File: src/rtl/if_id_hazard_ctrl.sv
// IF/ID sequencing controller: load-use stalls, ID branch flushes and I-miss waits.
// Optional performance counters are built when IF_ID_HAZARD_CTRL_PERF_EN is defined.
module if_id_hazard_ctrl #(
  parameter int unsigned MISS_TIMEOUT = 255,
  parameter int unsigned CNT_W        = 8
) (
  input  logic        clk_i,
  input  logic        rst_i,
  input  logic        start_i,
  input  logic        ID_EX_MemRead_i,
  input  logic [4:0]  ID_EX_RegRt_i,
  input  logic [4:0]  IF_ID_RegRs_i,
  input  logic [4:0]  IF_ID_RegRt_i,
  input  logic        branch_taken_i,
  input  logic        imem_ready_i,
  output logic        PC_write_o,
  output logic        IF_ID_write_o,
  output logic        IF_ID_flush_o,
  output logic        ID_EX_bubble_o,
  output logic [1:0]  state_o,
  output logic        err_o,
  output logic [31:0] stall_cnt_o,
  output logic [31:0] flush_cnt_o,
  output logic [31:0] miss_cnt_o
);

  typedef enum logic [1:0] {
    IDLE  = 2'd0,
    RUN   = 2'd1,
    IMISS = 2'd2
  } state_t;

  localparam logic [CNT_W-1:0] CNT_MAX     = {CNT_W{1'b1}};
  localparam logic [CNT_W-1:0] CNT_ONE     = CNT_W'(1);
  localparam logic [CNT_W-1:0] CNT_TIMEOUT = CNT_W'(MISS_TIMEOUT);

  state_t           state_r;
  state_t           state_nxt_s;
  logic [CNT_W-1:0] wait_cnt_r;
  logic [CNT_W-1:0] wait_cnt_nxt_s;
  logic             err_r;
  logic             err_nxt_s;
  logic             hz_s;
  logic             pc_write_s;
  logic             ifid_write_s;
  logic             ifid_flush_s;
  logic             bubble_s;

  function automatic logic load_use(input logic       mem_read,
                                    input logic [4:0] ex_rt,
                                    input logic [4:0] id_rs,
                                    input logic [4:0] id_rt);
    return mem_read && (ex_rt != 5'd0) && ((ex_rt == id_rs) || (ex_rt == id_rt));
  endfunction

  assign hz_s = load_use(ID_EX_MemRead_i, ID_EX_RegRt_i, IF_ID_RegRs_i, IF_ID_RegRt_i);

  // Next-state, miss counter and Mealy pipeline controls
  always_comb begin
    state_nxt_s    = state_r;
    wait_cnt_nxt_s = wait_cnt_r;
    pc_write_s     = 1'b0;
    ifid_write_s   = 1'b0;
    ifid_flush_s   = 1'b0;
    bubble_s       = 1'b0;
    case (state_r)
      IDLE: begin
        bubble_s = 1'b1;
        if (start_i) begin
          state_nxt_s = RUN;
        end else begin
          state_nxt_s = IDLE;
        end
      end
      RUN: begin
        if (hz_s) begin
          bubble_s = 1'b1;
        end else if (branch_taken_i) begin
          pc_write_s   = 1'b1;
          ifid_write_s = 1'b1;
          ifid_flush_s = 1'b1;
        end else if (!imem_ready_i) begin
          // Push a nop into ID while the fetch is outstanding
          ifid_write_s   = 1'b1;
          ifid_flush_s   = 1'b1;
          state_nxt_s    = IMISS;
          wait_cnt_nxt_s = CNT_ONE;
        end else begin
          pc_write_s   = 1'b1;
          ifid_write_s = 1'b1;
        end
      end
      IMISS: begin
        if (imem_ready_i) begin
          pc_write_s     = 1'b1;
          ifid_write_s   = 1'b1;
          state_nxt_s    = RUN;
          wait_cnt_nxt_s = {CNT_W{1'b0}};
        end else begin
          ifid_write_s = 1'b1;
          ifid_flush_s = 1'b1;
          if (wait_cnt_r == CNT_MAX) begin
            wait_cnt_nxt_s = wait_cnt_r;
          end else begin
            wait_cnt_nxt_s = wait_cnt_r + CNT_ONE;
          end
        end
      end
      default: begin
        bubble_s       = 1'b1;
        state_nxt_s    = IDLE;
        wait_cnt_nxt_s = {CNT_W{1'b0}};
      end
    endcase
  end

  // Sticky timeout flag: sets on the edge the miss wait reaches the limit
  always_comb begin
    if ((state_nxt_s == IMISS) && (wait_cnt_nxt_s == CNT_TIMEOUT)) begin
      err_nxt_s = 1'b1;
    end else begin
      err_nxt_s = err_r;
    end
  end

  // State, miss counter and error flag registers
  always_ff @(posedge clk_i) begin
    if (!rst_i) begin
      state_r    <= IDLE;
      wait_cnt_r <= {CNT_W{1'b0}};
      err_r      <= 1'b0;
    end else begin
      state_r    <= state_nxt_s;
      wait_cnt_r <= wait_cnt_nxt_s;
      err_r      <= err_nxt_s;
    end
  end

  assign PC_write_o     = pc_write_s;
  assign IF_ID_write_o  = ifid_write_s;
  assign IF_ID_flush_o  = ifid_flush_s;
  assign ID_EX_bubble_o = bubble_s;
  assign state_o        = state_r;
  assign err_o          = err_r;

`ifdef IF_ID_HAZARD_CTRL_PERF_EN
  logic [31:0] stall_cnt_r;
  logic [31:0] flush_cnt_r;
  logic [31:0] miss_cnt_r;

  // Event counters; they wrap naturally at 2^32
  always_ff @(posedge clk_i) begin
    if (!rst_i) begin
      stall_cnt_r <= 32'd0;
      flush_cnt_r <= 32'd0;
      miss_cnt_r  <= 32'd0;
    end else begin
      if ((state_r == RUN) && hz_s) begin
        stall_cnt_r <= stall_cnt_r + 32'd1;
      end else begin
        stall_cnt_r <= stall_cnt_r;
      end
      if ((state_r == RUN) && !hz_s && branch_taken_i) begin
        flush_cnt_r <= flush_cnt_r + 32'd1;
      end else begin
        flush_cnt_r <= flush_cnt_r;
      end
      if (state_r == IMISS) begin
        miss_cnt_r <= miss_cnt_r + 32'd1;
      end else begin
        miss_cnt_r <= miss_cnt_r;
      end
    end
  end

  assign stall_cnt_o = stall_cnt_r;
  assign flush_cnt_o = flush_cnt_r;
  assign miss_cnt_o  = miss_cnt_r;
`else
  assign stall_cnt_o = 32'd0;
  assign flush_cnt_o = 32'd0;
  assign miss_cnt_o  = 32'd0;
`endif

endmodule
File: config.mk
export PLATFORM = asap7
export DESIGN_NAME = if_id_hazard_ctrl
export DESIGN_NICKNAME = d
export VERILOG_FILES = /design/src/rtl/if_id_hazard_ctrl.sv
export SDC_FILE = /design/constraint.sdc
export NUM_CORES = 1
export LEC_CHECK = 0
export BUFFER_PORTS_ARGS = -buffer_cell BUFx2_ASAP7_75t_R
export CELL_PAD_IN_SITES_DETAIL_PLACEMENT = 0
export CELL_PAD_IN_SITES_GLOBAL_PLACEMENT = 1
export CORE_UTILIZATION = 25
export CORNER = WC
export CTS_CLUSTER_SIZE = 30
export DETAILED_ROUTE_END_ITERATION = 7
export HOLD_SLACK_MARGIN = 5.0
export PLACE_DENSITY_LB_ADDON = 0.1
export RECOVER_POWER = 50
export SETUP_SLACK_MARGIN = 50.0
export SLEW_MARGIN = 10
export SYNTH_ARGS = -nofsm -noshare
export SYNTH_HDL_FRONTEND = slang
export SYNTH_SLANG_ARGS = --single-unit
File: constraint.sdc
# times in ps, capacitances in fF
create_clock -name clk_i -period 410 [get_ports clk_i]
set_input_delay 61.5 -clock clk_i [delete_from_list [all_inputs] [get_ports clk_i]]
set_output_delay 61.5 -clock clk_i [all_outputs]
set_load 2 [all_outputs]
==> results.json, run 1 <==
{
  "nets": 291,
  "cp_data_arrival_time_ps": 474,
  "fmax_ghz": 2.33,
  "synth.most_common_cell": "BUFx2",
  "irDropWorstVdd_v": 0.000548,
  "ctsHoldBuffers": 0,
  "crit_path_start_kind": "register",
  "cts_root_buf": "BUFx2",
  "fp.dieH_um": 11.0,
  "io_buffer_count": 27,
  "diodes": 0,
  "vias": 1615,
  "cp_max_fo": 4,
  "gr-total-overflow": 0,
  "fp.coreArea_sq_um": 80.4,
  "gp_congestion": 0.533,
  "synthTopCellsByCount": "102 x BUFx2, 14 x INVx1, 11 x DFFHQNx1, 11 x OA21x2, 10 x AO21x1",
  "synth_area_per_cell_sq_um": 0.0970,
  "max-clock-path-buffers": 2,
  "tightest_slew_ps": 63.8,
  "ys_seq_elements": 11,
  "grt_util_all_layers_pct": 4.72,
  "yosys-top-cells-area": "BUFx2 36%, DFFHQNx1 16%, XNOR2x2 7.1%, OA21x2 5.5%, AO21x1 4.3%",
  "rsz0062_at_grt": "yes",
  "synth-main-ff-cell": "DFFHQNx1",
  "preCtsSetupSlack_ps": -49.6,
  "fin_ws_ps": -18.4,
  "min_path_type": "primary input to register",
  "status": "finished with violations",
  "clock_latency_ps": 60,
  "clock_skew_ps": 3.73,
  "final-max-slew-violation-count": 0,
  "synth-async-reset-ratio_pct": 0,
  "syn-cell-area_sq_um": 20.5,
  "wire_per_inst_um": 1.53,
  "stdcell_area_sq_um": 25.6,
  "path_cells": "NOR3x1, AND5x2, OR3x1, AND4x1, OA22x2, AND5x1, OA21x2",
  "synthCells": 211,
  "clock_sinks": 11,
  "final-setup-viol-count": 2,
  "slew-limit-headroom_pct": 80.1,
  "drc_errors": 0,
  "hpwl_um": 444,
  "final-hold-violation-count": 0,
  "firstDrtPassIters": 2,
  "wl_m2_um": 158,
  "io_pins": 124,
  "ant_nets": 0,
  "dr_wl_m4_um": 84,
  "numCtsBuffers": 3,
  "ys_warn_count": 1,
  "violations": "negative setup slack",
  "n_fill_cell": 437,
  "h-tree-depth": 1,
  "synth_top_area_cell": "BUFx2",
  "yosysUniqueCellTypes": 26,
  "routed_wl_um": 512,
  "area_delta_synth_final_pct": 25.2,
  "slowest_stage": "DFFHQNx1",
  "required_ps": 456,
  "final.min_clock_period_ps": 428,
  "via_per_inst": 4.82,
  "path_clk_slew_ps": 35,
  "cts_tree": "built",
  "fin_crit_sh_pct": 104,
  "ys_seq_area_share_pct": 15.7,
  "drv_cap": 0,
  "multi_input_area_sq_um": 9.39,
  "yosysTopAreaCellShare_pct": 36.3,
  "instances_no_fill": 335,
  "p_leak_uw": 0.314,
  "die_area_sq_um": 122,
  "grt_max_degree": 12,
  "end_kind": "register",
  "place_area_sq_um": 23.1,
  "post_route_cells_drive_above_1_share_pct": 40.5,
  "fin_tns_setup_ps": -31.2,
  "rows": 33,
  "regArea_sq_um": 3.21,
  "grt_pass1_vias": 1684,
  "start_util_pct": 25.5,
  "critical_path_class": "register to register",
  "slowest_delay_ps": 98,
  "die_w_um": 11.0,
  "first_iter_violations": 23,
  "power_density_nw_per_um2": 2890,
  "grt_pass1_wl_um": 737,
  "dp_cells": 321,
  "routed-wl-m3_um": 217
}
==> layout make-up <==
cell class,count,area share [%]
Clock buffer,4,1.14
Inverter,14,2.45
Multi-Input combinational cell,82,36.6
Sequential cell,11,12.5
Tap cell,66,7.51
Tie cell,96,16.4
Timing Repair Buffer,62,23.4
==> power breakdown <==
group / switching (uW) / leakage (uW) / internal (uW)
logic: 17.7 / 0.282 / 13.5
registers: 0.389 / 0.0281 / 25.5
clock network: 9.09 / 0.00377 / 7.69
total: 27.2 / 0.314 / 46.7
==> per-layer routing <==
layer	vias to the layer above	part of all wire [%]	track usage, %
M7	-	0	0
M6	0	0	0
M5	0	10	3.00
M4	71	16	4.40
M3	145	42	8.19
M2	780	31	8.07
M1	619	-	-
==> logic make-up (layout without fill, tap and decap cells) <==
kind of cell              Yosys count  in the layout  share of synthesized area, %
xor gates and xnor gates           10             10                          7.91
AOI/OAI and AO/OA                  34             34                          18.2
other                               1             96                         0.214
and+or+nand+nor                    38             38                          18.3
DFF                                11             11                          15.7
buffers and inverters             117             80                          39.7
==> state kept, by name, indices dropped and copies added (netlist names) <==
register,count
err_o,1
state_o,2
wait_cnt_r,8
==> worst max-delay path, delay by kind of cell, from the launching register on <==
family | cells | cell delay, ps
simple gates | 5 | 247
flops | 1 | 98
compound gates | 2 | 68
==> worst paths after layout <==
check           startpoint       endpoint  slack (ps)  cells after the start
max          wait_cnt_r[0]          err_o         -18                      7
max reg2reg  wait_cnt_r[0]          err_o         -18                      7
min reg2reg          err_o          err_o         104                      2
min                  rst_i  wait_cnt_r[1]          48                      2
==> timing repair <==
| action | CTS | global route |
|---|---|---|
| cloned | 0 | 1 |
| pin swaps | 17 | 8 |
| resized for setup | 46 | 7 |
| setup buffers | 4 | 5 |
| endpoints found under the setup margin | 9 | 11 |
==> layout by cell type (no fill, tap or decap), drive strengths merged, types with 3 or more instances in the layout <==
master  instances
AND3            3
TIELO          96
AND5            6
XNOR2          10
AND2            9
INV            14
NOR2            5
BUF            66
DFFHQN         11
OR3             4
AND4            3
OA21           11
AO21           10
OR2             3
OA211           5
==> per-stage QoR <==
step | hold slack [ps] | power, uW | utilization, %
after detailed placement | 105 | 53.4 | 28.7
after floorplan | 105 | 58.8 | -
after global placement | 104 | 53.6 | 28.7
after global routing | 46.5 | 77.0 | 31.9
final | 47.6 | 74.2 | 31.9
after CTS | 47.1 | 73.4 | 31.4
(Power assumes the default switching activity.)
==> inputs of run 2 (changes only) <==
--- a/config.mk
+++ b/config.mk
@@ -14,7 +14,7 @@
 export DETAILED_ROUTE_END_ITERATION = 7
 export HOLD_SLACK_MARGIN = 5.0
 export PLACE_DENSITY_LB_ADDON = 0.1
-export RECOVER_POWER = 50
+export RECOVER_POWER = 25
 export SETUP_SLACK_MARGIN = 50.0
 export SLEW_MARGIN = 10
 export SYNTH_ARGS = -nofsm -noshare
==> results.json, run 2 (synthesis results as in run 1) <==
{
  "n_fill_cell": 438,
  "h-tree-depth": 1,
  "drv_cap": 0,
  "io_buffer_count": 27,
  "largest_reg_flops": 8,
  "cpLargestDelayFamily": "simple AND/OR/NAND/NOR gates",
  "cp_max_fo": 4,
  "grt_pass1_wl_um": 737,
  "violations": "negative setup slack",
  "final-hold-violation-count": 0,
  "fp.dieH_um": 11.0,
  "dp_cells": 321,
  "post_route_cells_drive_above_1_share_pct": 40.5,
  "post-route-util_pct": 32.2,
  "regMostFlops": "wait_cnt_r",
  "dr_wl_m4_um": 84,
  "stdcell_area_sq_um": 25.9,
  "firstDrtPassIters": 2,
  "diodes": 0,
  "min_path_type": "primary input to register",
  "area_delta_synth_final_pct": 26.5,
  "path_cells": "NOR3x1, AND5x2, OR3x1, AND4x1, OA22x2, AND5x1, OA21x2",
  "path_clk_slew_ps": 35,
  "irDropWorstVdd_v": 0.000548,
  "instances_no_fill": 335,
  "top_layer_used": "M5",
  "hpwl_um": 444,
  "fmax_ghz": 2.33,
  "die_area_sq_um": 122,
  "grt_pass1_vias": 1684,
  "gr-total-overflow": 0,
  "reg2reg_setup_slack_ps": -18,
  "rows": 33,
  "ant_nets": 0,
  "path_buf_inv": 0,
  "final-max-slew-violation-count": 0,
  "slew-limit-headroom_pct": 80.1,
  "fin_crit_sh_pct": 104,
  "final_common_cell": "TIELOx1",
  "status": "finished with violations",
  "wl_m2_um": 158,
  "grt_util_all_layers_pct": 4.72,
  "vias": 1613,
  "via_per_inst": 4.81,
  "fin_ws_ps": -18.4,
  "gp_congestion": 0.533,
  "required_ps": 456,
  "io_pins": 124,
  "most-common-layout-cells": "96 x TIELOx1, 43 x BUFx2, 13 x INVx1",
  "crit_path_start_kind": "register",
  "tightest_slew_ps": 63.8,
  "cts_tree": "built",
  "end_kind": "register",
  "first_iter_violations": 23,
  "rsz0062_at_grt": "yes",
  "start_util_pct": 25.5,
  "cp_data_arrival_time_ps": 474,
  "fp.coreArea_sq_um": 80.4,
  "clock_sinks": 11,
  "grt_max_degree": 12,
  "fin_tns_setup_ps": -28.3,
  "numCtsBuffers": 3,
  "routed_wl_um": 512,
  "critical_path_class": "register to register",
  "nets": 291,
  "die_w_um": 11.0,
  "final-setup-viol-count": 2,
  "multi_input_area_sq_um": 9.39,
  "regArea_sq_um": 3.21,
  "holdPathEnd": "wait_cnt_r[1]",
  "place_area_sq_um": 23.1,
  "power_density_nw_per_um2": 2880,
  "max-clock-path-buffers": 2,
  "timing.rr.start": "wait_cnt_r[0]",
  "r2r-end": "err_o",
  "clock_skew_ps": 3.73,
  "routed-wl-m3_um": 218,
  "slowest_stage": "DFFHQNx1",
  "min_path_cells": 2,
  "p_leak_uw": 0.323,
  "slowest_delay_ps": 98,
  "final.min_clock_period_ps": 428,
  "min-delay-start": "rst_i",
  "drc_errors": 0,
  "clock_latency_ps": 60,
  "reg2reg_depth": 7,
  "cts_root_buf": "BUFx2",
  "wire_per_inst_um": 1.53
}
==> run 2: worst register-to-register path: stages, from the launching register on <==
cell      delay (ps)
DFFHQNx1          98
NOR3x1            44
AND5x2            66
OR3x1             35
AND4x1            50
OA22x2            35
AND5x1            53
OA21x2            33
==> run 2: stage by stage <==
step           hold slack [ps]  worst slack, ps  power [uW]
2_1_floorplan              105            -16.8        58.8
3_3_place_gp               104            -47.9        53.6
3_5_place_dp               105            -49.6        53.4
4_1_cts                   47.1            -15.7        73.4
5_1_grt                   46.5            -31.0        77.6
6_report                  47.6            -18.4        74.7
==> run 2: report_power, final <==
part | internal (uW) | leakage [uW] | switching (uW)
Clock | 7.69 | 0.00377 | 9.09
Sequential | 25.5 | 0.0281 | 0.389
Combinational | 14.0 | 0.291 | 17.7
==> run 2: worst max path at each step <==
stage	endpoint	from	slack, ps	depth (start not counted)
floorplan	err_o	wait_cnt_r[3]	-17	7
global placement	err_o	ID_EX_RegRt_i[2]	-48	8
detailed placement	err_o	ID_EX_RegRt_i[0]	-50	8
CTS	err_o	wait_cnt_r[0]	-16	7
global route	err_o	wait_cnt_r[1]	-31	7
finish	err_o	wait_cnt_r[0]	-18	7
==> run 2: timing repair <==
action,CTS,global route
hold buffers,0,0
endpoints found under the setup margin,9,11
setup buffers,4,5
gates cloned,0,1
gates resized for setup,46,7
pin swaps,17,8
==> run 2: per-layer routing <==
layer	vias up	global-route usage (%)
M7	-	0
M6	0	0
M5	0	3.00
M4	71	4.40
M3	145	8.19
M2	778	8.07
M1	619	-
==> run 2: final cells by class <==
cell class / count / share of cell area (%)
clock buffer: 4 / 1.13
inverter: 14 / 2.42
timing repair buffer: 62 / 24.2
tap: 66 / 7.43
sequential: 11 / 12.4
tie: 96 / 16.2
multi-input combinational: 82 / 36.3
